`src/rtl/div_pkg.sv`:
```
`default_nettype none
// +----------------------------------------------------------------------+
// | div_pkg : shared FSM state type and constants for the divider.       |
// | Revision: 1.0                                                        |
// +----------------------------------------------------------------------+
package div_pkg;

  localparam int   WIDTH_DEFAULT     = 32;
  // The quotient reported for a zero divisor is this bit replicated across the word.
  localparam logic DIV_ZERO_QUOT_BIT = 1'b1;

  typedef enum logic [1:0] {
    IDLE = 2'd0,
    CALC = 2'd1,
    DONE = 2'd2
  } state_e;

endpackage
`default_nettype wire

```
`src/rtl/div_sign_fix.sv`:
```
`default_nettype none
// +----------------------------------------------------------------------+
// | div_sign_fix : operand magnitudes on entry, result sign fix on exit. |
// | Signed support only when DIV_UNIT_SIGNED_EN is defined.              |
// | Revision: 1.0                                                        |
// +----------------------------------------------------------------------+
module div_sign_fix
  import div_pkg::*;
#(
  parameter int WIDTH = WIDTH_DEFAULT
) (
  input  logic             signed_i,
  input  logic [WIDTH-1:0] src1_i,
  input  logic [WIDTH-1:0] src2_i,
  output logic [WIDTH-1:0] abs1_o,
  output logic [WIDTH-1:0] abs2_o,
  output logic             neg_quot_o,
  output logic             neg_rem_o,
  input  logic [WIDTH-1:0] raw_quot_i,
  input  logic [WIDTH-1:0] raw_rem_i,
  input  logic             neg_quot_i,
  input  logic             neg_rem_i,
  output logic [WIDTH-1:0] quot_o,
  output logic [WIDTH-1:0] rem_o
);

`ifdef DIV_UNIT_SIGNED_EN
  logic s1_neg;
  logic s2_neg;

  assign s1_neg     = signed_i & src1_i[WIDTH-1];
  assign s2_neg     = signed_i & src2_i[WIDTH-1];
  assign abs1_o     = s1_neg ? (~src1_i + 1'b1) : src1_i;
  assign abs2_o     = s2_neg ? (~src2_i + 1'b1) : src2_i;
  // Truncating division: quotient sign from sign mismatch, remainder follows dividend.
  assign neg_quot_o = s1_neg ^ s2_neg;
  assign neg_rem_o  = s1_neg;
  assign quot_o     = neg_quot_i ? (~raw_quot_i + 1'b1) : raw_quot_i;
  assign rem_o      = neg_rem_i ? (~raw_rem_i + 1'b1) : raw_rem_i;
`else
  logic unused_sign;

  assign unused_sign = ^{signed_i, neg_quot_i, neg_rem_i};
  assign abs1_o      = src1_i;
  assign abs2_o      = src2_i;
  assign neg_quot_o  = 1'b0;
  assign neg_rem_o   = 1'b0;
  assign quot_o      = raw_quot_i;
  assign rem_o       = raw_rem_i;
`endif

endmodule
`default_nettype wire

```
`src/rtl/div_unit.sv`:
```
`default_nettype none
// +----------------------------------------------------------------------+
// | div_unit : iterative restoring divider, one quotient bit per cycle.  |
// | Define DIV_UNIT_SIGNED_EN to enable signed (truncating) division.    |
// | Revision: 1.0                                                        |
// +----------------------------------------------------------------------+
module div_unit
  import div_pkg::*;
#(
  parameter int WIDTH = WIDTH_DEFAULT
) (
  input  logic             clk_i,
  input  logic             rst_i,
  input  logic             start_i,
  input  logic             signed_i,
  input  logic [WIDTH-1:0] src1_i,
  input  logic [WIDTH-1:0] src2_i,
  output logic             busy_o,
  output logic             done_o,
  output logic [WIDTH-1:0] quot_o,
  output logic [WIDTH-1:0] rem_o,
  output logic             div_zero_o
);

  localparam int             CNT_W = (WIDTH > 1) ? $clog2(WIDTH) : 1;
  localparam logic [CNT_W-1:0] CNT_LAST = CNT_W'(WIDTH - 1);

  state_e             state_q, state_d;
  logic [CNT_W-1:0]   cnt_q, cnt_d;
  logic [WIDTH-1:0]   rem_acc_q, rem_acc_d;
  logic [WIDTH-1:0]   quo_acc_q, quo_acc_d;
  logic [WIDTH-1:0]   divisor_q, divisor_d;
  logic               neg_quot_q, neg_quot_d;
  logic               neg_rem_q, neg_rem_d;
  logic [WIDTH-1:0]   quot_q, quot_d;
  logic [WIDTH-1:0]   rem_q, rem_d;
  logic               div_zero_q, div_zero_d;

  logic [WIDTH-1:0]   abs1, abs2;
  logic               ent_neg_quot, ent_neg_rem;
  logic [WIDTH:0]     trial;
  logic [WIDTH-1:0]   rem_step, quo_step;
  logic [WIDTH-1:0]   fix_quot, fix_rem;

  div_sign_fix #(
    .WIDTH (WIDTH)
  ) u_sign_fix (
    .signed_i   (signed_i),
    .src1_i     (src1_i),
    .src2_i     (src2_i),
    .abs1_o     (abs1),
    .abs2_o     (abs2),
    .neg_quot_o (ent_neg_quot),
    .neg_rem_o  (ent_neg_rem),
    .raw_quot_i (quo_step),
    .raw_rem_i  (rem_step),
    .neg_quot_i (neg_quot_q),
    .neg_rem_i  (neg_rem_q),
    .quot_o     (fix_quot),
    .rem_o      (fix_rem)
  );

  // A borrow out of the (WIDTH+1)-bit trial subtraction means the divisor did not fit.
  always_comb begin
    trial = {rem_acc_q, quo_acc_q[WIDTH-1]} - {1'b0, divisor_q};
    if (!trial[WIDTH]) begin
      rem_step = trial[WIDTH-1:0];
      quo_step = {quo_acc_q[WIDTH-2:0], 1'b1};
    end else begin
      rem_step = {rem_acc_q[WIDTH-2:0], quo_acc_q[WIDTH-1]};
      quo_step = {quo_acc_q[WIDTH-2:0], 1'b0};
    end
  end

  always_comb begin
    state_d    = state_q;
    cnt_d      = cnt_q;
    rem_acc_d  = rem_acc_q;
    quo_acc_d  = quo_acc_q;
    divisor_d  = divisor_q;
    neg_quot_d = neg_quot_q;
    neg_rem_d  = neg_rem_q;
    quot_d     = quot_q;
    rem_d      = rem_q;
    div_zero_d = div_zero_q;
    unique case (state_q)
      IDLE, DONE: begin
        if (start_i) begin
          div_zero_d = 1'b0;
          neg_quot_d = ent_neg_quot;
          neg_rem_d  = ent_neg_rem;
          if (src2_i == '0) begin
            state_d    = DONE;
            div_zero_d = 1'b1;
            quot_d     = {WIDTH{DIV_ZERO_QUOT_BIT}};
            rem_d      = src1_i;
          end else begin
            state_d   = CALC;
            cnt_d     = '0;
            rem_acc_d = '0;
            quo_acc_d = abs1;
            divisor_d = abs2;
          end
        end else if (state_q == DONE) begin
          state_d = IDLE;
        end
      end
      CALC: begin
        rem_acc_d = rem_step;
        quo_acc_d = quo_step;
        cnt_d     = cnt_q + CNT_W'(1);
        if (cnt_q == CNT_LAST) begin
          state_d = DONE;
          quot_d  = fix_quot;
          rem_d   = fix_rem;
        end
      end
      default: state_d = IDLE;
    endcase
  end

  always_ff @(posedge clk_i or posedge rst_i) begin
    if (rst_i) begin
      state_q    <= IDLE;
      cnt_q      <= '0;
      rem_acc_q  <= '0;
      quo_acc_q  <= '0;
      divisor_q  <= '0;
      neg_quot_q <= 1'b0;
      neg_rem_q  <= 1'b0;
      quot_q     <= '0;
      rem_q      <= '0;
      div_zero_q <= 1'b0;
    end else begin
      state_q    <= state_d;
      cnt_q      <= cnt_d;
      rem_acc_q  <= rem_acc_d;
      quo_acc_q  <= quo_acc_d;
      divisor_q  <= divisor_d;
      neg_quot_q <= neg_quot_d;
      neg_rem_q  <= neg_rem_d;
      quot_q     <= quot_d;
      rem_q      <= rem_d;
      div_zero_q <= div_zero_d;
    end
  end

  assign busy_o     = (state_q == CALC);
  assign done_o     = (state_q == DONE);
  assign quot_o     = quot_q;
  assign rem_o      = rem_q;
  assign div_zero_o = div_zero_q;

endmodule
`default_nettype wire
```
`config.mk`:
```
export PLATFORM = asap7
export DESIGN_NAME = div_unit
export DESIGN_NICKNAME = d
export VERILOG_FILES = /design/src/rtl/div_pkg.sv /design/src/rtl/div_sign_fix.sv /design/src/rtl/div_unit.sv
export SDC_FILE = /design/constraint.sdc
export NUM_CORES = 1
export LEC_CHECK = 0
export BUFFER_PORTS_ARGS = -buffer_cell BUFx2_ASAP7_75t_R
export CORE_AREA = 1 1 27.7 27.9
export CORNER = WC
export CTS_BUF_LIST = BUFx8_ASAP7_75t_R
export CTS_CLUSTER_DIAMETER = 40
export CTS_CLUSTER_SIZE = 16
export DETAILED_ROUTE_END_ITERATION = 8
export DIE_AREA = 0 0 28.7 28.9
export GPL_TIMING_DRIVEN = 0
export SLEW_MARGIN = 20
export SYNTH_ARGS = -nofsm -noshare
export SYNTH_HDL_FRONTEND = slang
export SYNTH_HIERARCHICAL = 1
export SYNTH_MINIMUM_KEEP_SIZE = 0
export SYNTH_SLANG_ARGS = --single-unit
```
`constraint.sdc`:
```
# times in ps, capacitances in fF
create_clock -name clk_i -period 1100 [get_ports clk_i]
set_clock_uncertainty 10 [all_clocks]
set_input_delay 275 -clock clk_i [delete_from_list [all_inputs] [get_ports clk_i]]
set_output_delay 275 -clock clk_i [all_outputs]
set_load 1 [all_outputs]
```
==> run summary, run 1 <==
Status -> completed
Pre-antenna DRT Iters -> 5
Area Overhead vs Synth -> 17.56%
Global Route M3 Usage -> 0.1284
CTS tree -> done
Crit. End Element -> flop
CTS resizes -> 0
PortBufs -> 133
CTS clock-pin slew for the worst setup and hold paths -> 28 ps
Crit-path max FO -> 10
H-tree Lvls -> 4
Placed cell areas -> 200.4 um^2
Number of standard cells after synthesis -> 1348
Total track usage -> 0.06721
Least-Margin Pin Slew -> 154.8 ps
Nets -> 1740
CTS Hold Buffers Added -> 0
Vias per cell -> 6.913
Area occupied by multi-input gates -> 87.29 um^2
Ys Warns -> 33
Minimum hold slack -> 73.56 ps
Gp weighted congestion -> 0.6012
Global-route wire length before repair -> 6904 um
Num rows -> 99
Drt initial violations -> 334
Leakage Power -> 2002 nW
Clock Sinks -> 168
Chip Width -> 28.70 um
Clock latency on the worst-skew pair -> 97 ps
Power per cell area -> 6337 nW/um^2
Root Buffer -> BUFx8
Commonest non-fill, non-tap cell in the layout -> BUFx2
HP Start -> div_zero_o
F_max -> 1.170 GHz
Die Height -> 28.90 um
Worst setup margin -> 245.6 ps
Pre-CTS WS -> 178.7 ps
Initial core utilization -> 0.2454
R2r startpoint -> divisor_q[18]
Crit Path Category -> flop to flop
Cell internal pwr -> 0.7957 mW
Grt M4 use -> 0.01587
Final instance area -> 205.3 um^2
Vias in the first global route -> 11930
Inserted Clock Buffers -> 17
Remaining routing DRC violations -> 0
Net Sw Power -> 0.5029 mW
M2 Usage GRT -> 0.1662
Remaining antenna violation count -> 0
RSZ-0062 raised after global routing -> no
Final setup violation count -> 0
Seq pwr share -> 0.230
Post-route clock period utilization -> 0.7767
Gr busiest metal -> M2
Fraction of layout cells with a size suffix above 1 -> 0.4103
Global route total overflow -> 0
Final hold viol count -> 0
CP startpoint -> divisor_q[18]
Crit start category -> flop
Register area -> 63.69 um^2
WP data required -> 1158 ps
Final wirelength -> 4675 um
Via count -> 13360
# diodes -> 0
Final worst path period need -> 854.4 ps
Post-DP HPWL -> 3884 um
Peak VDD IR -> 1758 uV
Power share of the combinational group -> 0.686
Most frequent cells in the layout -> BUFx2, INVx1, DFFASRHQNx1, TIEHIx1, AO21x1
Largest net degree at the start of global routing -> 34
Core Area -> 711.6 um^2
Max cap viols -> 0
Max-Slew Margin vs Limit -> 0.5164
Post-layout util -> 0.2884
Setup bufs post-CTS -> 0
Clock power share -> 0.084
Post-synthesis cell area -> 174.6 um^2
Filler Cells Inserted -> 3266
Slew Limit Fails -> 0
IO Pins -> 135
Mean Syn Cell Area -> 0.1295 um^2
Die Area -> 829.4 um^2
Clock Path Buffers -> 2
Switching part of the total -> 0.3867
Routed WL per cell -> 2.420 um
Critical Path AT -> 913 ps
Min-delay worst type -> flop to flop
routing by layer:
layer  up-vias  routed length (um)
M1        4960                   -
M2        7459                1959
M3         824                2121
M4         113                 427
M5           0                 166
M6           0                   0
M7           -                   0
power by group through the flow:
stage	clock (mW)	sequential (mW)	combinational [mW]
5_1_grt	0.114	0.304	0.935
2_1_floorplan	0	0.292	0.767
6_report	0.109	0.299	0.893
3_5_place_dp	0	0.301	0.892
3_3_place_gp	0	0.303	0.883
4_1_cts	0.110	0.298	0.892
flip-flops by register name, indices dropped and copies added, names as in the netlist:
| name | count |
|---|---|
| quo_acc_q | 32 |
| div_zero_o | 1 |
| divisor_q | 32 |
| state_q | 2 |
| quot_o | 32 |
| cnt_q | 5 |
| rem_acc_q | 32 |
| rem_o | 32 |
critical path, cell delays in order (launching register included):
cell and delay [ps]:
DFFASRHQNx1 127, XNOR2x1 61, AND2x4 42, AO32x1 57
AO222x2 79, AOI221x1 46, AND3x2 67, BUFx6f 39
NOR2x2 27, INVx4 28, BUFx12f 35, AND3x1 43
AO21x1 29, BUFx2 28, AND3x1 39, AO21x1 30
AO21x1 30
cell type report:
| type | instances | area share |
|---|---|---|
| Multi-Input combinational cell | 791 | 0.4253 |
| Sequential cell | 168 | 0.3103 |
| Buffer | 209 | 0.07650 |
| Timing Repair Buffer | 138 | 0.05505 |
| Inverter | 178 | 0.03836 |
| Tie cell | 168 | 0.03580 |
| Tap cell | 248 | 0.03523 |
| Clock buffer | 20 | 0.01705 |
| Clock inverter | 12 | 0.006464 |
path summary, 6_finish.rpt:
check | cells past startpoint | end | slack, ps
max | 16 | rem_o[18] | 246
min | 1 | div_zero_o | 74
max reg2reg | 16 | rem_o[18] | 246
min reg2reg | 1 | div_zero_o | 74
max in group asynchronous | 4 | divisor_q[8] | 724
min in group asynchronous | 2 | rem_o[27] | 189
stage by stage:
stage               instances  setup TNS [ps]  total power, mW
finish                   1932               0            1.301
global route             1932               0            1.353
CTS                      1932               0            1.301
detailed placement       1900               0            1.193
global placement         1895          -43229            1.186
floorplan                1514               0            1.059
Power figures use the tool's default switching activity.
==> run 2, diff against run 1 <==
Clock period 1100 ps to 880 ps, I/O delays scaled along.
==> run 2 against run 1 <==
Effect of this change: via count up 0.58%; die area stayed put; hold slack improved by 0.22 ps; critical path type unchanged; clock power is 28% higher; largest cell class unchanged.
==> run summary, run 2 (same netlist as run 1, synthesis figures left out) <==
Number of cells on the worst reg-to-reg path -> 16
Clock Sinks -> 168
Hold Crit Depth -> 1
Remaining antenna violation count -> 0
Fraction of layout cells with a size suffix above 1 -> 0.4100
M4 Routed Length -> 408 um
Min-delay worst type -> flop to flop
M3 routed WL -> 2222 um
Crit start category -> flop
Total Power -> 1.630 mW
Final instance area -> 205.2 um^2
CTS clock-pin slew for the worst setup and hold paths -> 28 ps
Root Buffer -> BUFx8
Peak VDD IR -> 2013 uV
Most frequent cells in the layout -> BUFx2, INVx1, DFFASRHQNx1, TIEHIx1, AO21x1
Placed cell areas -> 200.3 um^2
Global route total overflow -> 0
Post-route clock period utilization -> 0.9808
Inserted Clock Buffers -> 17
CTS Hold Buffers Added -> 0
Critical Path AT -> 922 ps
Critical-path cell list -> XNOR2x1 > AND2x4 > AO32x1 > AO222x2 > AOI221x1 > AND3x2 > BUFx6f > NOR2x2 > INVx4 > BUFx12f > AND3x1 > AO21x1 > BUFx2 > AND3x1 > AO21x1 > AO21x1
RSZ-0062 raised after global routing -> no
Setup TNS Final -> 0 ps
H-tree Lvls -> 4
Leakage Power -> 2002 nW
Clock latency on the worst-skew pair -> 102 ps
Total track usage -> 0.06818
Largest net degree at the start of global routing -> 48
Pre-antenna DRT Iters -> 4
F_max -> 1.159 GHz
Chip Width -> 28.70 um
Initial core utilization -> 0.2454
Remaining routing DRC violations -> 0
Least-Margin Pin Slew -> 151.2 ps
Area Overhead vs Synth -> 17.54%
DRT M2 WL -> 1986 um
Commonest non-fill, non-tap cell in the layout -> BUFx2
Crit Path Category -> flop to flop
# diodes -> 0
Final setup violation count -> 0
Post-DP HPWL -> 3914 um
CTS tree -> done
Via count -> 13430
Setup bufs post-CTS -> 0
Clock Path Buffers -> 2
Num rows -> 99
Post-layout util -> 0.2884
Power per cell area -> 7942 nW/um^2
Die Height -> 28.90 um
Slew Limit Fails -> 0
Final wirelength -> 4742 um
Worst-path cell with the longest stage delay -> DFFASRHQNx1
Vias in the first global route -> 12060
Minimum hold slack -> 73.78 ps
Max cap viols -> 0
CTS resizes -> 0
Max incr delay on CP -> 130 ps
Final hold viol count -> 0
Crit-path max FO -> 10
Max-Slew Margin vs Limit -> 0.5275
Gp weighted congestion -> 0.5981
Global-route wire length before repair -> 7005 um
Drt initial violations -> 312
Crit. End Element -> flop
WP data required -> 939 ps
PortBufs -> 133
Status -> completed
Most used cell, CP -> AO21x1
Nets -> 1739
Core Area -> 711.6 um^2
Final worst path period need -> 863.1 ps
IO Pins -> 135
Vias per cell -> 6.957
Routed WL per cell -> 2.456 um
Die Area -> 829.4 um^2
-- run 2: layout make-up --
| class | count | area (um^2) |
|---|---|---|
| Fill cell | 3338 | 506.4 |
| Clock inverter | 11 | 1.283 |
| Inverter | 178 | 7.902 |
| Timing Repair Buffer | 137 | 11.10 |
| Tie cell | 168 | 7.348 |
| Buffer | 209 | 15.70 |
| Sequential cell | 168 | 63.69 |
| Tap cell | 248 | 7.232 |
| Clock buffer | 21 | 3.674 |
| Multi-Input combinational cell | 791 | 87.29 |
-- run 2: final timing paths --
check / start / endpoint / slack (ps)
max: divisor_q[18] / rem_o[18] / 17
min: div_zero_o / div_zero_o / 74
max reg2reg: divisor_q[18] / rem_o[18] / 17
min reg2reg: div_zero_o / div_zero_o / 74
max in group asynchronous: rst_i / rem_o[4] / 574
min in group asynchronous: rst_i / rem_o[20] / 129
-- run 2: worst max-delay path, delay by kind of cell (launching register included) --
kind,cells,cell delay [ps]
compound gates,6,272
simple gates,5,219
buf+inv,4,131
flops,1,130
xor+xnor,1,64
-- run 2: report_power, final --
part | internal (mW) | total, mW | leakage (nW) | switching (mW)
combinational | 0.626 | 1.12 | 1520 | 0.489
sequential | 0.303 | 0.374 | 396 | 0.0711
clock | 0.0689 | 0.140 | 87.5 | 0.0707
-- run 2: stage by stage --
step	setup WS (ps)	instances
2_1_floorplan	127.0	1514
3_3_place_gp	19.20	1895
3_5_place_dp	14.58	1899
4_1_cts	23.19	1931
5_1_grt	3.049	1931
6_report	16.91	1931
-- run 2: routing by layer --
layer | GRT usage | vias to the layer above | part of all wire
M2 | 0.1679 | 7629 | 0.42
M3 | 0.1325 | 743 | 0.47
M1 | - | 4957 | -
M6 | 0 | 0 | 0
M7 | 0 | - | 0
M4 | 0.01841 | 103 | 0.086
M5 | 0.01464 | 2 | 0.026
